$ cat config.mk
export PLATFORM = asap7
export DESIGN_NAME = ofdm_symbol_sync_gen
export DESIGN_NICKNAME = d
export VERILOG_FILES = /design/src/rtl/ofdm_symbol_sync_gen.sv
export SDC_FILE = /design/constraint.sdc
export NUM_CORES = 1
export LEC_CHECK = 0
export ABC_CLOCK_PERIOD_IN_PS = 730
export BUFFER_PORTS_ARGS = -buffer_cell BUFx2_ASAP7_75t_R
export CAP_MARGIN = 20
export CORE_ASPECT_RATIO = 0.5
export CORE_MARGIN = 1
export CORE_UTILIZATION = 60
export CORNER = BC
export CTS_CLUSTER_SIZE = 40
export DETAILED_ROUTE_END_ITERATION = 7
export PLACE_DENSITY = 0.86
export SYNTH_ARGS = -nofsm -noshare
export SYNTH_HDL_FRONTEND = slang
export SYNTH_SLANG_ARGS = --single-unit
$ cat constraint.sdc
# times in ps, capacitances in fF
create_clock -name clock_clk -period 730 [get_ports clock_clk]
set_clock_uncertainty 15 [all_clocks]
set_input_delay 0 -clock clock_clk [delete_from_list [all_inputs] [get_ports clock_clk]]
set_output_delay 0 -clock clock_clk [all_outputs]
set_load 1 [all_outputs]
$ cat src/rtl/ofdm_symbol_sync_gen.sv
// Symbol-timing detector: short vs long block averages on I and Q arm a
// SYMBOL_LEN-sample Avalon-ST capture, followed by a GUARD_LEN-cycle hold-off.
module ofdm_symbol_sync_gen #(
    parameter int DATA_W     = 16,
    parameter int LONG_LOG2  = 5,
    parameter int SHORT_LOG2 = 1,
    parameter int THRESHOLD  = 100,
    parameter int SYMBOL_LEN = 64,
    parameter int GUARD_LEN  = 512,
    parameter int NEGATE     = 1
) (
    input  logic                  clock_clk,
    input  logic                  reset_reset,
    input  logic                  sync_enable,
    input  logic [2*DATA_W-1:0]   asi_in0_data,
    input  logic                  asi_in0_valid,
    output logic [2*DATA_W-1:0]   aso_out0_data,
    output logic                  aso_out0_valid,
    output logic                  aso_out0_startofpacket,
    output logic                  aso_out0_endofpacket,
    output logic                  pre_sampling,
    output logic [1:0]            sync_state,
    output logic [15:0]           sync_count
);

    localparam int ACC_W   = DATA_W + LONG_LOG2;
    localparam int SHORT_N = 1 << SHORT_LOG2;
    localparam int SIDX_W  = (SHORT_LOG2 > 0) ? SHORT_LOG2 : 1;
    localparam int CNT_W   = $clog2(SYMBOL_LEN + 1);
    localparam int GUARD_W = (GUARD_LEN > 1) ? $clog2(GUARD_LEN) : 1;

    localparam logic [LONG_LOG2-1:0] LIDX_MAX = '1;
    localparam logic [DATA_W:0]      THR      = (DATA_W+1)'(THRESHOLD);
    localparam logic [DATA_W-1:0]    MIN_V    = {1'b1, {(DATA_W-1){1'b0}}};
    localparam logic [DATA_W-1:0]    MAX_V    = ~MIN_V;

    typedef enum logic [1:0] {
        ARM     = 2'd0,
        CAPTURE = 2'd1,
        GUARD   = 2'd2
    } state_t;

    state_t state_q, state_d;

    // Index 0 is the I channel, index 1 the Q channel.
    logic signed [DATA_W-1:0] x        [2];
    logic signed [ACC_W-1:0]  lacc     [2];
    logic signed [ACC_W-1:0]  sacc     [2];
    logic signed [ACC_W-1:0]  lsum     [2];
    logic signed [ACC_W-1:0]  ssum     [2];
    logic signed [DATA_W-1:0] long_avg [2];
    logic signed [DATA_W-1:0] lavg_new [2];
    logic signed [DATA_W-1:0] savg_new [2];
    logic signed [DATA_W:0]   diff     [2];
    logic        [DATA_W:0]   mag      [2];
    logic                     exceed   [2];

    logic [LONG_LOG2-1:0] lidx;
    logic [SIDX_W-1:0]    sidx;
    logic                 settled;
    logic [CNT_W-1:0]     out_cnt;
    logic [GUARD_W-1:0]   gcnt;

    logic long_done;
    logic short_done;
    logic trigger;
    logic guard_done;
    logic emit;

    assign x[0] = asi_in0_data[2*DATA_W-1:DATA_W];
    assign x[1] = asi_in0_data[DATA_W-1:0];

    function automatic logic [DATA_W-1:0] neg_sat(input logic signed [DATA_W-1:0] v);
        logic [DATA_W-1:0] r;
        if (NEGATE == 0) begin
            r = v;
        end else if (v == MIN_V) begin
            r = MAX_V;
        end else begin
            r = -v;
        end
        return r;
    endfunction

    assign long_done  = (lidx == LIDX_MAX);
    assign short_done = (int'(sidx) == SHORT_N - 1);

    // Distance uses the freshly completed short block against the long
    // average still held in the register (pre-update value).
    always_comb begin
        for (int c = 0; c < 2; c++) begin
            lsum[c]     = lacc[c] + ACC_W'(x[c]);
            ssum[c]     = sacc[c] + ACC_W'(x[c]);
            lavg_new[c] = DATA_W'(lsum[c] >>> LONG_LOG2);
            savg_new[c] = DATA_W'(ssum[c] >>> SHORT_LOG2);
            diff[c]     = (DATA_W+1)'(savg_new[c]) - (DATA_W+1)'(long_avg[c]);
            mag[c]      = diff[c][DATA_W] ? $unsigned(-diff[c]) : $unsigned(diff[c]);
            exceed[c]   = (mag[c] > THR);
        end
    end

    assign trigger = (state_q == ARM) && asi_in0_valid && short_done &&
                     sync_enable && settled && (exceed[0] || exceed[1]);

    assign guard_done = (GUARD_LEN == 0) || (int'(gcnt) + 1 >= GUARD_LEN);

    assign emit = (state_q == CAPTURE) && asi_in0_valid && (int'(out_cnt) != SYMBOL_LEN);

    always_comb begin
        state_d = state_q;
        case (state_q)
            ARM:     if (trigger) state_d = CAPTURE;
            CAPTURE: if (aso_out0_endofpacket) state_d = GUARD;
            GUARD:   if (guard_done) state_d = ARM;
            default: state_d = ARM;
        endcase
    end

    always_ff @(posedge clock_clk or posedge reset_reset) begin
        if (reset_reset) begin
            state_q <= ARM;
        end else begin
            state_q <= state_d;
        end
    end

    always_ff @(posedge clock_clk or posedge reset_reset) begin
        if (reset_reset) begin
            for (int c = 0; c < 2; c++) begin
                lacc[c]     <= '0;
                sacc[c]     <= '0;
                long_avg[c] <= '0;
            end
            lidx                   <= '0;
            sidx                   <= '0;
            settled                <= 1'b0;
            out_cnt                <= '0;
            gcnt                   <= '0;
            sync_count             <= '0;
            aso_out0_data          <= '0;
            aso_out0_valid         <= 1'b0;
            aso_out0_startofpacket <= 1'b0;
            aso_out0_endofpacket   <= 1'b0;
        end else begin
            aso_out0_valid         <= 1'b0;
            aso_out0_startofpacket <= 1'b0;
            aso_out0_endofpacket   <= 1'b0;
            case (state_q)
                ARM: begin
                    if (asi_in0_valid) begin
                        for (int c = 0; c < 2; c++) begin
                            if (long_done) begin
                                long_avg[c] <= lavg_new[c];
                                lacc[c]     <= '0;
                            end else begin
                                lacc[c]     <= lsum[c];
                            end
                            sacc[c] <= short_done ? '0 : ssum[c];
                        end
                        lidx <= long_done ? '0 : lidx + 1'b1;
                        sidx <= short_done ? '0 : sidx + 1'b1;
                        if (long_done) settled <= 1'b1;
                    end
                    if (trigger) out_cnt <= '0;
                end
                CAPTURE: begin
                    if (emit) begin
                        aso_out0_valid         <= 1'b1;
                        aso_out0_data          <= {neg_sat(x[0]), neg_sat(x[1])};
                        aso_out0_startofpacket <= (out_cnt == '0);
                        aso_out0_endofpacket   <= (int'(out_cnt) == SYMBOL_LEN - 1);
                        out_cnt                <= out_cnt + 1'b1;
                    end
                    // Leaving for GUARD: detector restarts from scratch on re-arm.
                    if (aso_out0_endofpacket) begin
                        sync_count <= sync_count + 16'd1;
                        for (int c = 0; c < 2; c++) begin
                            lacc[c]     <= '0;
                            sacc[c]     <= '0;
                            long_avg[c] <= '0;
                        end
                        lidx    <= '0;
                        sidx    <= '0;
                        settled <= 1'b0;
                        gcnt    <= '0;
                    end
                end
                GUARD: begin
                    gcnt <= gcnt + 1'b1;
                end
                default: ;
            endcase
        end
    end

    assign pre_sampling = (state_q != CAPTURE);
    assign sync_state   = state_q;

endmodule

$ cat asap7_excerpts/config.mk
# Excerpt of asap7/config.mk
# The design's config.mk overrides what is set with ?=.
export DONT_USE_CELLS          = *x1p*_ASAP7* *xp*_ASAP7*
export DONT_USE_CELLS          += SDF* ICG*
export IO_PLACER_H             ?= M4
export IO_PLACER_V             ?= M5
export PLACE_DENSITY ?= 0.60
export MIN_ROUTING_LAYER       ?= M2
export MIN_CLK_ROUTING_LAYER   ?= M4
export MAX_ROUTING_LAYER       ?= M7
$ cat asap7_excerpts/tech.lef
# Excerpt of asap7/lef/asap7_tech_1x_201209.lef
LAYER M2
  TYPE ROUTING ;
  DIRECTION HORIZONTAL ;
  WIDTH 0.018 ;
  PITCH 0.045 0.036 ;
END M2
LAYER M3
  TYPE ROUTING ;
  DIRECTION VERTICAL ;
  PITCH 0.036 ;
  WIDTH 0.018 ;
END M3
LAYER M4
  TYPE ROUTING ;
  DIRECTION HORIZONTAL ;
  PITCH 0.048 ;
  WIDTH 0.024 ;
END M4
LAYER M5
  TYPE ROUTING ;
  DIRECTION VERTICAL ;
  PITCH 0.048 ;
  WIDTH 0.024 ;
END M5
LAYER M6
  TYPE ROUTING ;
  DIRECTION HORIZONTAL ;
  PITCH 0.064 ;
  WIDTH 0.032 ;
END M6
LAYER M7
  TYPE ROUTING ;
  DIRECTION VERTICAL ;
  PITCH 0.064 ;
  WIDTH 0.032 ;
  TYPE ROUTING ;
  DIRECTION VERTICAL ;
END M7
# Excerpt of asap7/lef/asap7sc7p5t_28_R_1x_220121a.lef
SITE asap7sc7p5t
  CLASS CORE ;
  SIZE 0.054 BY 0.270 ;
END asap7sc7p5t
$ cat asap7_excerpts/setRC.tcl
# Excerpt of asap7/setRC.tcl
# Resistance in kohm and capacitance in fF, per um of wire. Final timing uses extracted values instead.
set_layer_rc -layer M2 -resistance 4.62311E-02 -capacitance 1.84542E-01
set_layer_rc -layer M3 -resistance 3.63251E-02 -capacitance 1.53955E-01
set_layer_rc -layer M4 -resistance 2.03083E-02 -capacitance 1.89434E-01
set_layer_rc -layer M5 -resistance 1.93005E-02 -capacitance 1.71593E-01
set_layer_rc -layer M6 -resistance 1.18619E-02 -capacitance 1.76146E-01
set_layer_rc -layer M7 -resistance 1.25311E-02 -capacitance 1.47030E-01
set_wire_rc -signal -resistance 3.23151E-02 -capacitance 1.73323E-01
set_wire_rc -clock -resistance 5.13971E-02 -capacitance 1.44549E-01
$ cat asap7_excerpts/cells.lib
/* Parts of the Liberty data used for synthesis and timing (excerpt, values as in the source). It
   holds, for a selection of cell families, the type with the most instances after synthesis of the
   first run. Some cells of the worst setup path after layout of the first run are included. Delay
   tables are given for some arcs of that path, cut to the rows and columns near its slews and
   loads. Of an arc's conditions, only those that set its delay on the path are kept. All files have
   the units and conditions of the first. Other cells, attributes and tables are omitted. */
/* asap7/lib/NLDM/asap7sc7p5t_AO_RVT_FF_nldm_211120.lib.gz */
library (asap7sc7p5t_AO_RVT_FF_nldm_211120) {
  delay_model : table_lookup;
  capacitive_load_unit (1,ff);
  leakage_power_unit : "1pW";
  time_unit : "1ps";
  voltage_unit : "1V";
  input_threshold_pct_fall : 50;
  input_threshold_pct_rise : 50;
  nom_temperature : 0;
  nom_voltage : 0.77;
  output_threshold_pct_fall : 50;
  output_threshold_pct_rise : 50;
  slew_lower_threshold_pct_fall : 10;
  slew_lower_threshold_pct_rise : 10;
  slew_upper_threshold_pct_fall : 90;
  slew_upper_threshold_pct_rise : 90;
  operating_conditions (PVT_0P77V_0C) {
    process : 1;
    temperature : 0;
    voltage : 0.77;
  }
  lu_table_template (delay_template_7x7_x1) {
    variable_1 : input_net_transition;
    variable_2 : total_output_net_capacitance;
  }
  cell (AO21x1_ASAP7_75t_R) {
    area : 0.08748;
    leakage_power () {
      value : 82.0151;
    }
    pin (Y) {
      direction : output;
      function : "(A1 * A2) + (B)";
    }
    pin (A1) {
      direction : input;
      capacitance : 0.620008;
    }
    pin (A2) {
      direction : input;
      capacitance : 0.634173;
    }
    pin (B) {
      direction : input;
      capacitance : 0.634463;
    }
  }
  cell (AO31x2_ASAP7_75t_R) {
    area : 0.23328;
    pin (Y) {
      direction : output;
      function : "(A1 * A2 * A3) + (B)";
      timing () {
        related_pin : "A2";
        timing_sense : positive_unate;
        timing_type : combinational;
        cell_fall (delay_template_7x7_x1) {
          index_1 ("5, 10");
          index_2 ("1.44, 2.88");
          values ( \
            "14.0489, 16.2491", \
            "15.2248, 17.4242" \
          );
        }
      }
    }
    pin (A1) {
      direction : input;
      capacitance : 1.23661;
    }
    pin (A2) {
      direction : input;
      capacitance : 1.15767;
    }
    pin (A3) {
      direction : input;
      capacitance : 1.1476;
    }
    pin (B) {
      direction : input;
      capacitance : 0.995971;
    }
  }
}
/* asap7/lib/NLDM/asap7sc7p5t_INVBUF_RVT_FF_nldm_220122.lib.gz */
library (asap7sc7p5t_INVBUF_RVT_FF_nldm_211120) {
  lu_table_template (delay_template_7x7_x1) {
    variable_1 : input_net_transition;
    variable_2 : total_output_net_capacitance;
  }
  cell (INVx1_ASAP7_75t_R) {
    area : 0.04374;
    leakage_power () {
      value : 32.6162;
    }
    pin (Y) {
      direction : output;
      function : "!A";
      timing () {
        related_pin : "A";
        timing_sense : negative_unate;
        timing_type : combinational;
        cell_fall (delay_template_7x7_x1) {
          index_1 ("20, 40");
          index_2 ("2.88, 5.76");
          values ( \
            "14.3589, 21.2492", \
            "18.6943, 27.2499" \
          );
        }
      }
    }
    pin (A) {
      direction : input;
      capacitance : 0.683716;
    }
  }
}
/* asap7/lib/NLDM/asap7sc7p5t_OA_RVT_FF_nldm_211120.lib.gz */
library (asap7sc7p5t_OA_RVT_FF_nldm_211120) {
  lu_table_template (delay_template_7x7_x1) {
    variable_1 : input_net_transition;
    variable_2 : total_output_net_capacitance;
  }
  cell (OA31x2_ASAP7_75t_R) {
    area : 0.2187;
    pin (Y) {
      direction : output;
      function : "(A1 * B1) + (A2 * B1) + (A3 * B1)";
      timing () {
        related_pin : "A2";
        timing_sense : positive_unate;
        timing_type : combinational;
        cell_rise (delay_template_7x7_x1) {
          index_1 ("20, 40, 80");
          index_2 ("1.44, 2.88");
          values ( \
            "23.7169, 26.425", \
            "28.6597, 31.4174", \
            "35.4879, 38.3288" \
          );
        }
      }
    }
    pin (A1) {
      direction : input;
      capacitance : 0.976859;
    }
    pin (A2) {
      direction : input;
      capacitance : 0.981166;
    }
    pin (A3) {
      direction : input;
      capacitance : 1.15869;
    }
    pin (B1) {
      direction : input;
      capacitance : 0.556164;
    }
  }
}
/* asap7/lib/NLDM/asap7sc7p5t_SIMPLE_RVT_FF_nldm_211120.lib.gz */
library (asap7sc7p5t_SIMPLE_RVT_FF_nldm_250407) {
  lu_table_template (delay_template_7x7) {
    variable_1 : input_net_transition;
    variable_2 : total_output_net_capacitance;
  }
  cell (AND2x2_ASAP7_75t_R) {
    area : 0.08748;
    cell_leakage_power : 91.3895;
    leakage_power () {
      value : 91.3895;
    }
    pin (Y) {
      direction : output;
      function : "(A * B)";
    }
    pin (A) {
      direction : input;
      capacitance : 0.565527;
    }
    pin (B) {
      direction : input;
      capacitance : 0.577011;
    }
  }
  cell (MAJx2_ASAP7_75t_R) {
    area : 0.13122;
    pin (Y) {
      direction : output;
      function : "(A * B) + (A * C) + (B * C)";
      timing () {
        related_pin : "C";
        timing_sense : positive_unate;
        timing_type : combinational;
        when : "(!A * B)";
        cell_fall (delay_template_7x7) {
          index_1 ("5, 10, 20");
          index_2 ("2.88, 5.76");
          values ( \
            "22.0238, 26.22", \
            "23.3755, 27.5774", \
            "25.8125, 30.0167" \
          );
        }
      }
    }
    pin (A) {
      direction : input;
      capacitance : 0.660089;
    }
    pin (B) {
      direction : input;
      capacitance : 1.2507;
    }
    pin (C) {
      direction : input;
      capacitance : 1.07706;
    }
  }
  cell (XNOR2x2_ASAP7_75t_R) {
    area : 0.16038;
    cell_leakage_power : 154.365;
    leakage_power () {
      value : 154.365;
    }
    pin (Y) {
      direction : output;
      function : "(A * B) + (!A * !B)";
      timing () {
        related_pin : "B";
        timing_sense : negative_unate;
        timing_type : combinational;
        when : "!A";
        cell_fall (delay_template_7x7) {
          index_1 ("10, 20");
          index_2 ("1.44, 2.88");
          values ( \
            "25.7601, 28.3497", \
            "27.6704, 30.2613" \
          );
        }
      }
    }
    pin (A) {
      direction : input;
      capacitance : 1.08224;
    }
    pin (B) {
      direction : input;
      capacitance : 1.01434;
    }
  }
}
/* asap7/lib/NLDM/asap7sc7p5t_SEQ_RVT_FF_nldm_220123.lib */
library (asap7sc7p5t_SEQ_RVT_FF_nldm_220123) {
  lu_table_template (delay_template_7x7) {
    variable_1 : input_net_transition;
    variable_2 : total_output_net_capacitance;
  }
  cell (DFFASRHQNx1_ASAP7_75t_R) {
    area : 0.37908;
    leakage_power () {
      value : 190.671;
    }
    pin (QN) {
      direction : output;
      function : "IQN";
      timing () {
        related_pin : "CLK";
        timing_sense : non_unate;
        timing_type : rising_edge;
        cell_rise (delay_template_7x7) {
          index_1 ("10, 20, 40");
          index_2 ("1.44, 2.88, 5.76");
          values ( \
            "42.001, 47.8334, 57.5094", \
            "44.7092, 50.5411, 60.2201", \
            "48.6359, 54.4694, 64.1477" \
          );
        }
      }
    }
    pin (CLK) {
      direction : input;
      capacitance : 0.503152;
    }
    pin (D) {
      direction : input;
      capacitance : 0.623429;
    }
    pin (RESETN) {
      direction : input;
      capacitance : 0.802909;
    }
    pin (SETN) {
      direction : input;
      capacitance : 1.16446;
    }
    ff (IQN,IQNN) {
      clear : "!SETN";
      clocked_on : "CLK";
      next_state : "!D";
      preset : "!RESETN";
    }
  }
}
== The excerpt's cells in the synthesized netlist of the first run ==
{| class="wikitable"
|+ Cells by type
! cell !! number !! area (µm²)
|-
| INVx1 || 206 || 9.010
|-
| DFFASRHQNx1 || 184 || 69.751
|-
| XNOR2x2 || 142 || 22.774
|-
| AO21x1 || 123 || 10.760
|-
| AND2x2 || 108 || 9.448
|-
| MAJx2 || 39 || 5.118
|-
| AO31x2 || 13 || 3.033
|-
| OA31x2 || 6 || 1.312
|-
| types not in the excerpt (42) || 1000 || 111.129
|-
| total || 1821 || 242.334
|}

== Worst setup path after layout of the first run, arc by arc ==
With extracted wires. A load is pins plus wire; the timer also models wire resistance, so a delay can differ from the table's value at that load.

* Path kind: flip-flop to flip-flop
* Launch clock arrival: 60.3 ps

{| class="wikitable"
|+ Arc by arc
! cell !! arc !! edge in and out !! input wire delay (ps) !! input transition (ps) !! load (fF) !! cell delay (ps)
|-
| DFFASRHQNx1 || CLK to QN || rise to rise || 0.0 || 12.0 || 3.03 || 48.8
|-
| INVx1 || A to Y || rise to fall || 0.1 || 28.5 || 3.69 || 18.2
|-
| AND2x2 || B to Y || fall to fall || 0.4 || 24.9 || 2.04 || 20.8
|-
| FAx1 || CI to CON || fall to rise || 0.2 || 9.2 || 3.13 || 27.4
|-
| XOR2x2 || B to Y || rise to rise || 0.2 || 50.8 || 3.05 || 37.2
|-
| XNOR2x2 || B to Y || rise to fall || 0.4 || 14.6 || 1.89 || 27.4
|-
| INVx1 || A to Y || fall to rise || 0.1 || 10.3 || 1.13 || 7.9
|-
| MAJx2 || C to Y || rise to rise || 0.1 || 9.8 || 2.33 || 19.7
|-
| FAx1 || CI to CON || rise to fall || 0.1 || 11.8 || 3.79 || 25.6
|-
| OR4x1 || C to Y || fall to fall || 0.3 || 46.1 || 0.64 || 31.0
|-
| AND2x2 || B to Y || fall to fall || 0.0 || 10.2 || 0.78 || 14.6
|-
| AO33x2 || B3 to Y || fall to fall || 0.1 || 6.7 || 2.71 || 32.7
|-
| AO31x2 || B to Y || fall to fall || 0.4 || 14.6 || 1.19 || 17.0
|-
| AO31x2 || A2 to Y || fall to fall || 0.1 || 7.2 || 1.22 || 14.2
|-
| MAJx2 || C to Y || fall to fall || 0.1 || 6.8 || 4.68 || 24.8
|-
| AO21x1 || A1 to Y || fall to fall || 0.6 || 18.8 || 2.27 || 22.6
|-
| AO221x1 || A1 to Y || fall to fall || 0.1 || 15.0 || 1.41 || 24.6
|-
| AO32x1 || A3 to Y || fall to fall || 0.2 || 12.3 || 3.44 || 31.4
|-
| OR5x1 || C to Y || fall to fall || 0.3 || 22.2 || 1.63 || 36.6
|-
| NAND3x1 || C to Y || fall to rise || 0.2 || 16.9 || 2.17 || 18.9
|-
| AND5x2 || B to Y || rise to rise || 0.2 || 23.6 || 1.84 || 29.9
|-
| AO22x2 || B2 to Y || rise to rise || 0.2 || 13.5 || 5.45 || 24.7
|-
| OA31x2 || A2 to Y || rise to rise || 0.3 || 22.1 || 0.69 || 22.8
|}

* Data arrival time: 644.1 ps
* Data required time: 760.1 ps
* Slack: 116.0 ps

==> impl_metrics.env, run 1 <==
export IMPL_die_w_um=30.4
export IMPL_syn_inst=1821
export IMPL_cts_tree="done"
export IMPL_crit_chain="INVx1 > AND2x2 > FAx1 > XOR2x2 > XNOR2x2 > INVx1 > MAJx2 > FAx1 > OR4x1 > AND2x2 > AO33x2 > AO31x2 > AO31x2 > MAJx2 > AO21x1 > AO221x1 > AO32x1 > OR5x1 > NAND3x1 > AND5x2 > AO22x2 > OA31x2"
export IMPL_numCtsBuffers=17
export IMPL_power_frac_comb_pct=69.4
export IMPL_pin_count=90
export IMPL_end_kind="flip-flop"
export IMPL_yosys_warnings=1
export IMPL_grt_total_usage_pct=14.0
export IMPL_worstPathRequired_ps=760
export IMPL_leakagePower_nw=159
export IMPL_io_buffers=89
export IMPL_hold_path_class="input port to async pin"
export IMPL_tightest_slew_ps=225
export IMPL_setup_slack_ps=116
export IMPL_max_stage_delay_ps=49
export IMPL_final_seq_area_um2=69.8
export IMPL_grt_pass1_wl_um=8970
export IMPL_vias_per_cell=8.41
export IMPL_cp_start_kind="flip-flop"
export IMPL_netlist_area_leader_share_pct=28.8
export IMPL_routed_via_count=19700
export IMPL_worst_path_max_fanout=6
export IMPL_cts_root_buf="BUFx8"
export IMPL_postSynthAreaPerCell_um2=0.133
export IMPL_gp_congestion=0.605
export IMPL_synth_area_leader_cell="DFFASRHQNx1"
export IMPL_maxSlewViolCount=0
export IMPL_async_reset_ff_share_pct=100
export IMPL_drt_iter0_markers=720
export IMPL_dp_hpwl_um=3970
export IMPL_ir_drop_mv=6.64
export IMPL_grt_pass1_vias=17300
export IMPL_worstSkewPairLatency_ps=63
export IMPL_final_layout_size_suffix_gt1_share_pct=36.9
export IMPL_drt_antenna_violating_nets=0
export IMPL_power_density_nw_per_um2=12600
export IMPL_die_y_um=16.2
export IMPL_fin_setup_tns_ps=0
export IMPL_fill_cells=1783
export IMPL_min_period_ps=614
export IMPL_finalNetCount=2243
export IMPL_dp_slack_ps=130
export IMPL_path_class="flip-flop to flip-flop"
export IMPL_yosysSeqAreaShare_pct=28.8
export IMPL_switching_share_pct=44.7
export IMPL_seqPwrFrac_pct=18.3
export IMPL_die_area_um2=493
export IMPL_area_delta_synth_final_pct=13.1
export IMPL_path_clk_slew_ps=12
export IMPL_wl_per_cell_um=2.47
export IMPL_multiInputGateArea_um2=156
export IMPL_p_total_mw=3.45
export IMPL_antennaDiodeCount=0
export IMPL_relSlewSlack_pct=29.8
export IMPL_hold_violations=0
export IMPL_first_pass_iters=4
export IMPL_p_clk_share_pct=12.3
export IMPL_row_count=52
export IMPL_slowest_stage="DFFASRHQNx1"
export IMPL_start_util_pct=60.9
export IMPL_drc=0
export IMPL_synth_seq_cells=184
export IMPL_synth_common_cells="206 x INVx1, 184 x DFFASRHQNx1, 142 x XNOR2x2"
export IMPL_finalSetupViolations=0
export IMPL_core_um2=398
export IMPL_min_period_over_period_pct=84.1
export IMPL_wl_um=5770
export IMPL_synth_cell_types=50
export IMPL_p_sw_mw=1.54
export IMPL_max_freq_mhz=1630
export IMPL_run_status="complete, no violations"
export IMPL_rsz0062_at_grt="no"
export IMPL_ys_flop_type="DFFASRHQNx1"
export IMPL_p_int_mw=1.91
export IMPL_synth_most_common_cell="INVx1"
export IMPL_crit_arrival_ps=644
export IMPL_grt_overflow=0
export IMPL_syn_area_um2=242
export IMPL_cts_sinks=184
export IMPL_cts_htree_levels=4
export IMPL_max_clock_path_buffers=2
export IMPL_yosys_top_cells_area="DFFASRHQNx1 29%, XNOR2x2 9.4%, AO21x1 4.4%, AND2x2 3.9%, INVx1 3.7%"
export IMPL_drv_cap=0
export IMPL_grt_max_degree=66
final timing paths:
kind,slack [ps],end,depth (start not counted),startpoint
min in group clock_clk,4,lacc[28]$_DFFE_PP0P_,6,asi_in0_data[23]
max in group asynchronous,620,aso_out0_data[20]$_DFFE_PP0P_,7,reset_reset
max,116,out_cnt[1]$_DFFE_PP0P_,22,sacc[21]$_DFFE_PP0P_
min,3,sync_count[5]$_DFFE_PP0P_,7,reset_reset
max reg2reg,116,out_cnt[1]$_DFFE_PP0P_,22,sacc[21]$_DFFE_PP0P_
min reg2reg,24,settled$_DFFE_PP0P_,1,settled$_DFFE_PP0P_
layer usage:
metal	up-vias	track usage [%]	wire [µm]
M3	1882	28.3	2810
M2	10600	33.3	1820
M6	0	0	8
M4	151	4.38	998
M5	6	2.38	128
M1	7022	-	-
M7	-	0	0
area by class of cell:
type	count	area share, %
Clock buffer	22	2.24
Clock inverter	10	0.436
Inverter	208	3.34
Multi-Input combinational cell	1337	57.0
Sequential cell	184	25.4
Tap cell	131	1.39
Tie cell	184	2.94
Timing Repair Buffer	266	7.16
metrics by stage:
| step | utilization, % | instances | area (µm²) | hold WS [ps] |
|---|---|---|---|---|
| 3_3_place_gp | 63.8 | 2138 | 254 | 13.7 |
| 4_1_cts | 68.9 | 2341 | 274 | 0.653 |
| 6_report | 68.9 | 2342 | 274 | 2.82 |
| 5_1_grt | 68.9 | 2342 | 274 | 2.98 |
| 3_5_place_dp | 63.9 | 2139 | 254 | 13.5 |
| 2_1_floorplan | - | 2004 | 250 | -4.89 |
power by group through the flow:
stage	registers [mW]	logic (mW)	clock network, mW
6_report	0.632	2.40	0.425
5_1_grt	0.638	2.47	0.435
4_1_cts	0.627	2.36	0.425
3_5_place_dp	0.633	2.30	0
2_1_floorplan	0.580	2.15	0
3_3_place_gp	0.629	2.28	0
worst max-delay path, delay by kind of cell (launching register included):
| kind | cells | cell delay [ps] |
|---|---|---|
| buf+inv | 2 | 26 |
| compound gates | 8 | 190 |
| flops | 1 | 49 |
| xor+xnor | 2 | 65 |
| simple gates | 6 | 152 |
| fa+ha+maj | 4 | 98 |
layout by cell type (no fill, tap or decap), types with 41 or more instances in the layout:
cell,n
OAI21x1,69
INVx1,205
AO21x1,123
OA21x2,41
AND3x1,82
XOR2x2,41
DFFASRHQNx1,184
AND2x2,108
AO32x1,48
BUFx2,262
XNOR2x2,142
NAND2x1,99
OR3x1,81
NOR2x1,48
OR2x2,56
TIEHIx1,184
OAI22x1,43
registers in the layout, indices dropped and copies added, names as in the netlist:
register,cells
aso_out0_data,32
aso_out0_endofpacket,1
aso_out0_startofpacket,1
aso_out0_valid,1
gcnt,9
lacc,42
lidx,5
long_avg,32
out_cnt,7
sacc,34
settled,1
short_done,1
sync_count,16
sync_state,2
what timing repair did:
action                                  in CTS  in global routing
gates resized for setup                      0                  0
endpoints found under the hold margin      184                  6
hold buffers                               170                  1
endpoints found under the setup margin       0                  0
setup buffers                                0                  0
kinds of logic (layout without fill, tap and decap cells):
logic type / Yosys count / count (layout) / share of synthesized area [%]
compound gates: 516 / 516 / 26.6
xor+xnor: 185 / 185 / 12.3
fa+ha+maj: 48 / 48 / 2.87
buf+inv: 299 / 506 / 6.67
flops: 184 / 184 / 28.8
other cells: 1 / 184 / 0.0180
simple gates: 588 / 588 / 22.8
(Power assumes the default switching activity.)
==> run 2, diff against run 1 <==
ABC_CLOCK_PERIOD_IN_PS = 550   (was 730)
CORE_UTILIZATION = 57   (was 60)
clock period = 550 ps   (was 730 ps; I/O delays follow)
==> impl_metrics.env, run 2 (synthesized netlist as in run 1, its figures left out) <==
export IMPL_run_status="finished with violations"
export IMPL_violations="negative setup slack"
export IMPL_rsz0062_at_grt="yes"
export IMPL_drt_iter0_markers=524
export IMPL_top_register="lacc"
export IMPL_cts_tree="done"
export IMPL_first_pass_iters=4
export IMPL_tightest_slew_ps=273
export IMPL_maxSlewViolCount=0
export IMPL_grt_pass1_wl_um=9020
export IMPL_row_count=53
export IMPL_hold_path_class="input port to flip-flop"
export IMPL_area_delta_synth_final_pct=15.2
export IMPL_setup_slack_ps=-16.3
export IMPL_largestRegisters="lacc x42, sacc x34"
export IMPL_p_total_mw=4.73
export IMPL_relSlewSlack_pct=14.6
export IMPL_numCtsBuffers=17
export IMPL_drc=0
export IMPL_routed_via_count=19900
export IMPL_min_period_over_period_pct=103
export IMPL_power_density_nw_per_um2=17000
export IMPL_grt_pass1_vias=17500
export IMPL_start_util_pct=58.2
export IMPL_grt_overflow=0
export IMPL_final_cell_mix="253 x BUFx2, 204 x INVx1, 184 x DFFASRHQNx1, 184 x TIEHIx1, 142 x XNOR2x2"
export IMPL_path_class="flip-flop to flip-flop"
export IMPL_hold_depth=5
export IMPL_cts_root_buf="BUFx8"
export IMPL_max_freq_mhz=1770
export IMPL_grt_max_degree=109
export IMPL_finalSetupViolations=7
export IMPL_grt_total_usage_pct=13.4
export IMPL_cts_htree_levels=4
export IMPL_antennaDiodeCount=0
export IMPL_crit_arrival_ps=596
export IMPL_wl_um=5820
export IMPL_final_cell_count_no_fill=2397
export IMPL_finalNetCount=2298
export IMPL_worstSkewPairLatency_ps=62
export IMPL_die_area_um2=517
export IMPL_drv_cap=0
export IMPL_gp_congestion=0.607
export IMPL_pin_count=90
export IMPL_final_common_cell="BUFx2"
export IMPL_die_w_um=31.2
export IMPL_max_clock_path_buffers=2
export IMPL_drt_antenna_violating_nets=0
export IMPL_r2r_cells=22
export IMPL_dpl_cell_count=2198
export IMPL_ir_drop_mv=7.07
export IMPL_min_period_ps=566
export IMPL_post_route_util_pct=67.0
export IMPL_io_buffers=89
export IMPL_end_kind="flip-flop"
export IMPL_wl_per_cell_um=2.43
export IMPL_hold_violations=0
export IMPL_core_um2=417
export IMPL_final_layout_size_suffix_gt1_share_pct=38.5
export IMPL_leakagePower_nw=164
export IMPL_largest_register_ffs=42
export IMPL_path_clk_slew_ps=15
export IMPL_worst_path_max_fanout=6
export IMPL_dp_hpwl_um=4000
export IMPL_vias_per_cell=8.31
export IMPL_cts_sinks=184
export IMPL_worstPathRequired_ps=580
export IMPL_cp_start_kind="flip-flop"
export IMPL_die_y_um=16.6
run 2: changes by cell type in the layout (fill, tap and decap cells not counted), sizes merged:
| cell | previous run | this run |
|---|---|---|
| CKINVDC | 1 | 2 |
| INV | 217 | 216 |
| BUF | 288 | 341 |
run 2: what timing repair did:
action / 4_1_cts / 5_1_grt
resized for setup: 1 / 1
setup endpoints to repair: 7 / 8
setup buffers: 3 / 3
endpoints found under the hold margin: 320 / 0
pin swaps: 11 / 3
hold buffers: 163 / 0
cloned: 0 / 0
run 2: cell type report:
class,count,area (µm²)
Multi-Input combinational cell,1337,156
Clock inverter,10,1.46
Timing Repair Buffer,321,24.6
Inverter,208,9.17
Tie cell,184,8.05
Tap cell,133,3.88
Fill cell,1821,137
Clock buffer,20,5.79
Sequential cell,184,69.8
run 2: per-stage QoR:
| step | hold WS [ps] | setup slack [ps] | instance area (µm²) | TNS [ps] |
|---|---|---|---|---|
| 2_1_floorplan | -4.89 | -16.4 | 250 | -78.0 |
| 3_3_place_gp | -5.13 | -2.89 | 259 | -3.49 |
| 3_5_place_dp | -4.93 | -10.0 | 259 | -32.9 |
| 4_1_cts | 0.00647 | -11.9 | 279 | -42.6 |
| 5_1_grt | 2.11 | -27.2 | 279 | -162 |
| 6_report | 1.97 | -16.3 | 279 | -77.8 |
run 2: where the power goes:
part,switching [mW],leakage [nW],total [mW],internal (mW)
registers,0.201,20.0,0.827,0.626
logic,1.65,137,3.36,1.71
clock network,0.233,6.62,0.547,0.314
run 2: final timing paths:
check                      slack [ps]                start                         to
max                               -16  sacc[0]$_DFFE_PP0P_     out_cnt[1]$_DFFE_PP0P_
min                                 2     asi_in0_data[13]       lacc[13]$_DFFE_PP0P_
max reg2reg                       -16  sacc[0]$_DFFE_PP0P_     out_cnt[1]$_DFFE_PP0P_
min reg2reg                        24  settled$_DFFE_PP0P_        settled$_DFFE_PP0P_
max in group asynchronous         419          reset_reset        lacc[3]$_DFFE_PP0P_
min in group asynchronous          12          reset_reset  sync_count[8]$_DFFE_PP0P_
run 2: worst max-delay path, cell delays in order (launching register included):
cell         delay [ps]
DFFASRHQNx1          44
INVx1                10
AND2x2               17
FAx1                 22
XOR2x2               32
XNOR2x2              22
MAJx2                21
FAx1                 25
OR4x1                31
AND2x2               15
AO33x2               28
MAJx2                21
AO222x2              30
AO32x1               26
BUFx3                17
AOI211x1             15
OA21x2               21
OR3x1                16
OA33x2               19
AND5x1               27
AND3x1               23
AO22x2               25
OA31x2               22
run 2: routing by layer:
metal	vias up	wire length (µm)	GRT usage, %
M7	-	0	0
M3	1818	2850	26.9
M6	0	0	0
M5	0	184	3.06
M4	196	968	3.92
M2	10800	1820	31.7
M1	7127	-	-
==> run 3, diff against run 2 <==
CTS_BUF_LIST = BUFx16f_ASAP7_75t_R   (was default)
==> impl_metrics.env, run 3 (synthesized netlist as in run 1, its figures left out) <==
export IMPL_run_status="finished with violations"
export IMPL_violations="negative setup slack"
export IMPL_cts_tree="done"
export IMPL_max_clock_path_buffers=2
export IMPL_final_cell_count_no_fill=2358
export IMPL_path_clk_slew_ps=13
export IMPL_drv_cap=0
export IMPL_slowest_stage="DFFASRHQNx1"
export IMPL_min_period_ps=564
export IMPL_drc=0
export IMPL_max_stage_delay_ps=43
export IMPL_crit_arrival_ps=581
export IMPL_gp_congestion=0.607
export IMPL_r2r_end="out_cnt[1]$_DFFE_PP0P_"
export IMPL_holdPathEnd="aso_out0_data[23]$_DFFE_PP0P_"
export IMPL_final_common_cell="BUFx2"
export IMPL_drt_iter0_markers=533
export IMPL_grt_overflow=0
export IMPL_cp_start_kind="flip-flop"
export IMPL_multiInputGateArea_um2=156
export IMPL_final_seq_area_um2=69.8
export IMPL_maxSlewViolCount=0
export IMPL_row_count=53
export IMPL_dpl_cell_count=2198
export IMPL_hold_depth=5
export IMPL_hold_violations=0
export IMPL_tightest_slew_ps=273
export IMPL_dp_hpwl_um=4000
export IMPL_finalNetCount=2259
export IMPL_largest_register_ffs=42
export IMPL_core_um2=417
export IMPL_io_buffers=89
export IMPL_path_class="flip-flop to flip-flop"
export IMPL_power_density_nw_per_um2=17000
export IMPL_leakagePower_nw=162
export IMPL_hold_path_class="input port to flip-flop"
export IMPL_dp_slack_ps=-10.0
export IMPL_r2r_cells=22
export IMPL_cts_htree_levels=4
export IMPL_start_util_pct=58.2
export IMPL_cts_root_buf="BUFx16f"
export IMPL_area_delta_synth_final_pct=14.0
export IMPL_cts_sinks=184
export IMPL_r2r_start="sacc[0]$_DFFE_PP0P_"
export IMPL_numCtsBuffers=17
export IMPL_grt_total_usage_pct=13.0
export IMPL_antennaDiodeCount=0
export IMPL_die_area_um2=517
export IMPL_die_y_um=16.6
export IMPL_end_kind="flip-flop"
export IMPL_vias_per_cell=8.26
export IMPL_finalSetupViolations=7
export IMPL_wl_per_cell_um=2.39
export IMPL_worstSkewPairLatency_ps=51
export IMPL_grt_max_degree=109
export IMPL_final_cell_mix="213 x BUFx2, 205 x INVx1, 184 x DFFASRHQNx1, 184 x TIEHIx1, 142 x XNOR2x2"
export IMPL_top_register="lacc"
export IMPL_hold_start="asi_in0_data[22]"
export IMPL_routed_via_count=19500
export IMPL_ir_drop_mv=6.77
export IMPL_rrSetupSlack_ps=-14
export IMPL_fill_cells=1838
export IMPL_worst_path_max_fanout=6
export IMPL_rsz0062_at_grt="yes"
export IMPL_worstPathRequired_ps=568
export IMPL_grt_pass1_vias=17100
export IMPL_drt_antenna_violating_nets=0
export IMPL_max_freq_mhz=1770
export IMPL_first_pass_iters=7
export IMPL_wl_um=5640
export IMPL_die_w_um=31.2
export IMPL_min_period_over_period_pct=102
export IMPL_grt_pass1_wl_um=8780
export IMPL_crit_chain="INVx1 > AND2x2 > FAx1 > XOR2x2 > XNOR2x2 > MAJx2 > FAx1 > OR4x1 > AND2x2 > AO33x2 > MAJx2 > AO222x2 > AO32x1 > BUFx3 > AOI211x1 > OA21x2 > OR3x1 > OA33x2 > AND5x1 > AND3x1 > AO22x2 > OA31x2"
export IMPL_relSlewSlack_pct=14.7
export IMPL_largestRegisters="lacc x42, sacc x34"
export IMPL_post_route_util_pct=66.3
export IMPL_final_layout_size_suffix_gt1_share_pct=37.4
export IMPL_setup_slack_ps=-13.5
export IMPL_pin_count=90
==> run 3: cell count changes in the layout (fill, tap and decap cells not counted), sizes merged <==
cell	delta
INV	+3
BUF	-42
==> run 3: worst max path at each step <==
stage	start	end	slack, ps
final	sacc[0]$_DFFE_PP0P_	out_cnt[1]$_DFFE_PP0P_	-14
after global routing	sacc[21]$_DFFE_PP0P_	out_cnt[1]$_DFFE_PP0P_	-26
after CTS	sacc[0]$_DFFE_PP0P_	out_cnt[1]$_DFFE_PP0P_	-12
after detailed placement	sacc[21]$_DFFE_PP0P_	out_cnt[1]$_DFFE_PP0P_	-10
after global placement	sacc[0]$_DFFE_PP0P_	out_cnt[1]$_DFFE_PP0P_	-3
after floorplan	sacc[0]$_DFFE_PP0P_	out_cnt[1]$_DFFE_PP0P_	-16
==> run 3: stage by stage <==
stage | cell area, µm² | setup TNS [ps] | hold slack, ps | total power [mW]
floorplan | 250 | -78.0 | -4.89 | 3.62
global placement | 259 | -3.49 | -5.13 | 4.02
detailed placement | 259 | -32.9 | -4.93 | 4.06
CTS | 276 | -39.1 | 0.0149 | 4.64
global route | 276 | -149 | 0.624 | 4.83
finish | 276 | -56.0 | 3.29 | 4.69
==> run 3: routing by layer <==
metal,track usage (%),vias to the layer above,wire length [µm],part of all wire [%]
M2,30.7,10500,1780,32
M1,-,7049,-,-
M5,2.90,2,160,2.8
M3,26.0,1772,2750,49
M6,0,0,0,0
M7,0,-,0,0
M4,4.20,182,947,17
==> run 3: what timing repair did <==
action | 4_1_cts | 5_1_grt
endpoints found under the hold margin | 156 | 0
hold buffers | 124 | 0
pin swaps | 11 | 7
gates resized for setup | 1 | 2
setup buffers | 3 | 3
setup endpoints to repair | 7 | 8
==> run 3: critical path, delay by kind of cell, from the launching register on <==
family / cells / cell delay (ps)
and+or+nand+nor: 6 / 128
adders and majority gates: 4 / 87
buffers and inverters: 2 / 28
xor gates and xnor gates: 2 / 53
AOI/OAI and AO/OA: 8 / 188
DFF: 1 / 43
==> run 3: final cells by class <==
type	count	area share [%]
repair buffers	282	7.88
well taps	133	1.40
inverters	208	3.32
clock buffers	17	1.97
multi-input cells	1337	56.7
clock inverters	13	0.586
tie cells	184	2.91
flip-flops and latches	184	25.3
==> run 3: report_power, final <==
group	internal, mW	switching (mW)	leakage (nW)	total [mW]
combinational	1.70	1.63	135	3.33
sequential	0.626	0.199	20.0	0.825
clock	0.298	0.233	6.46	0.531
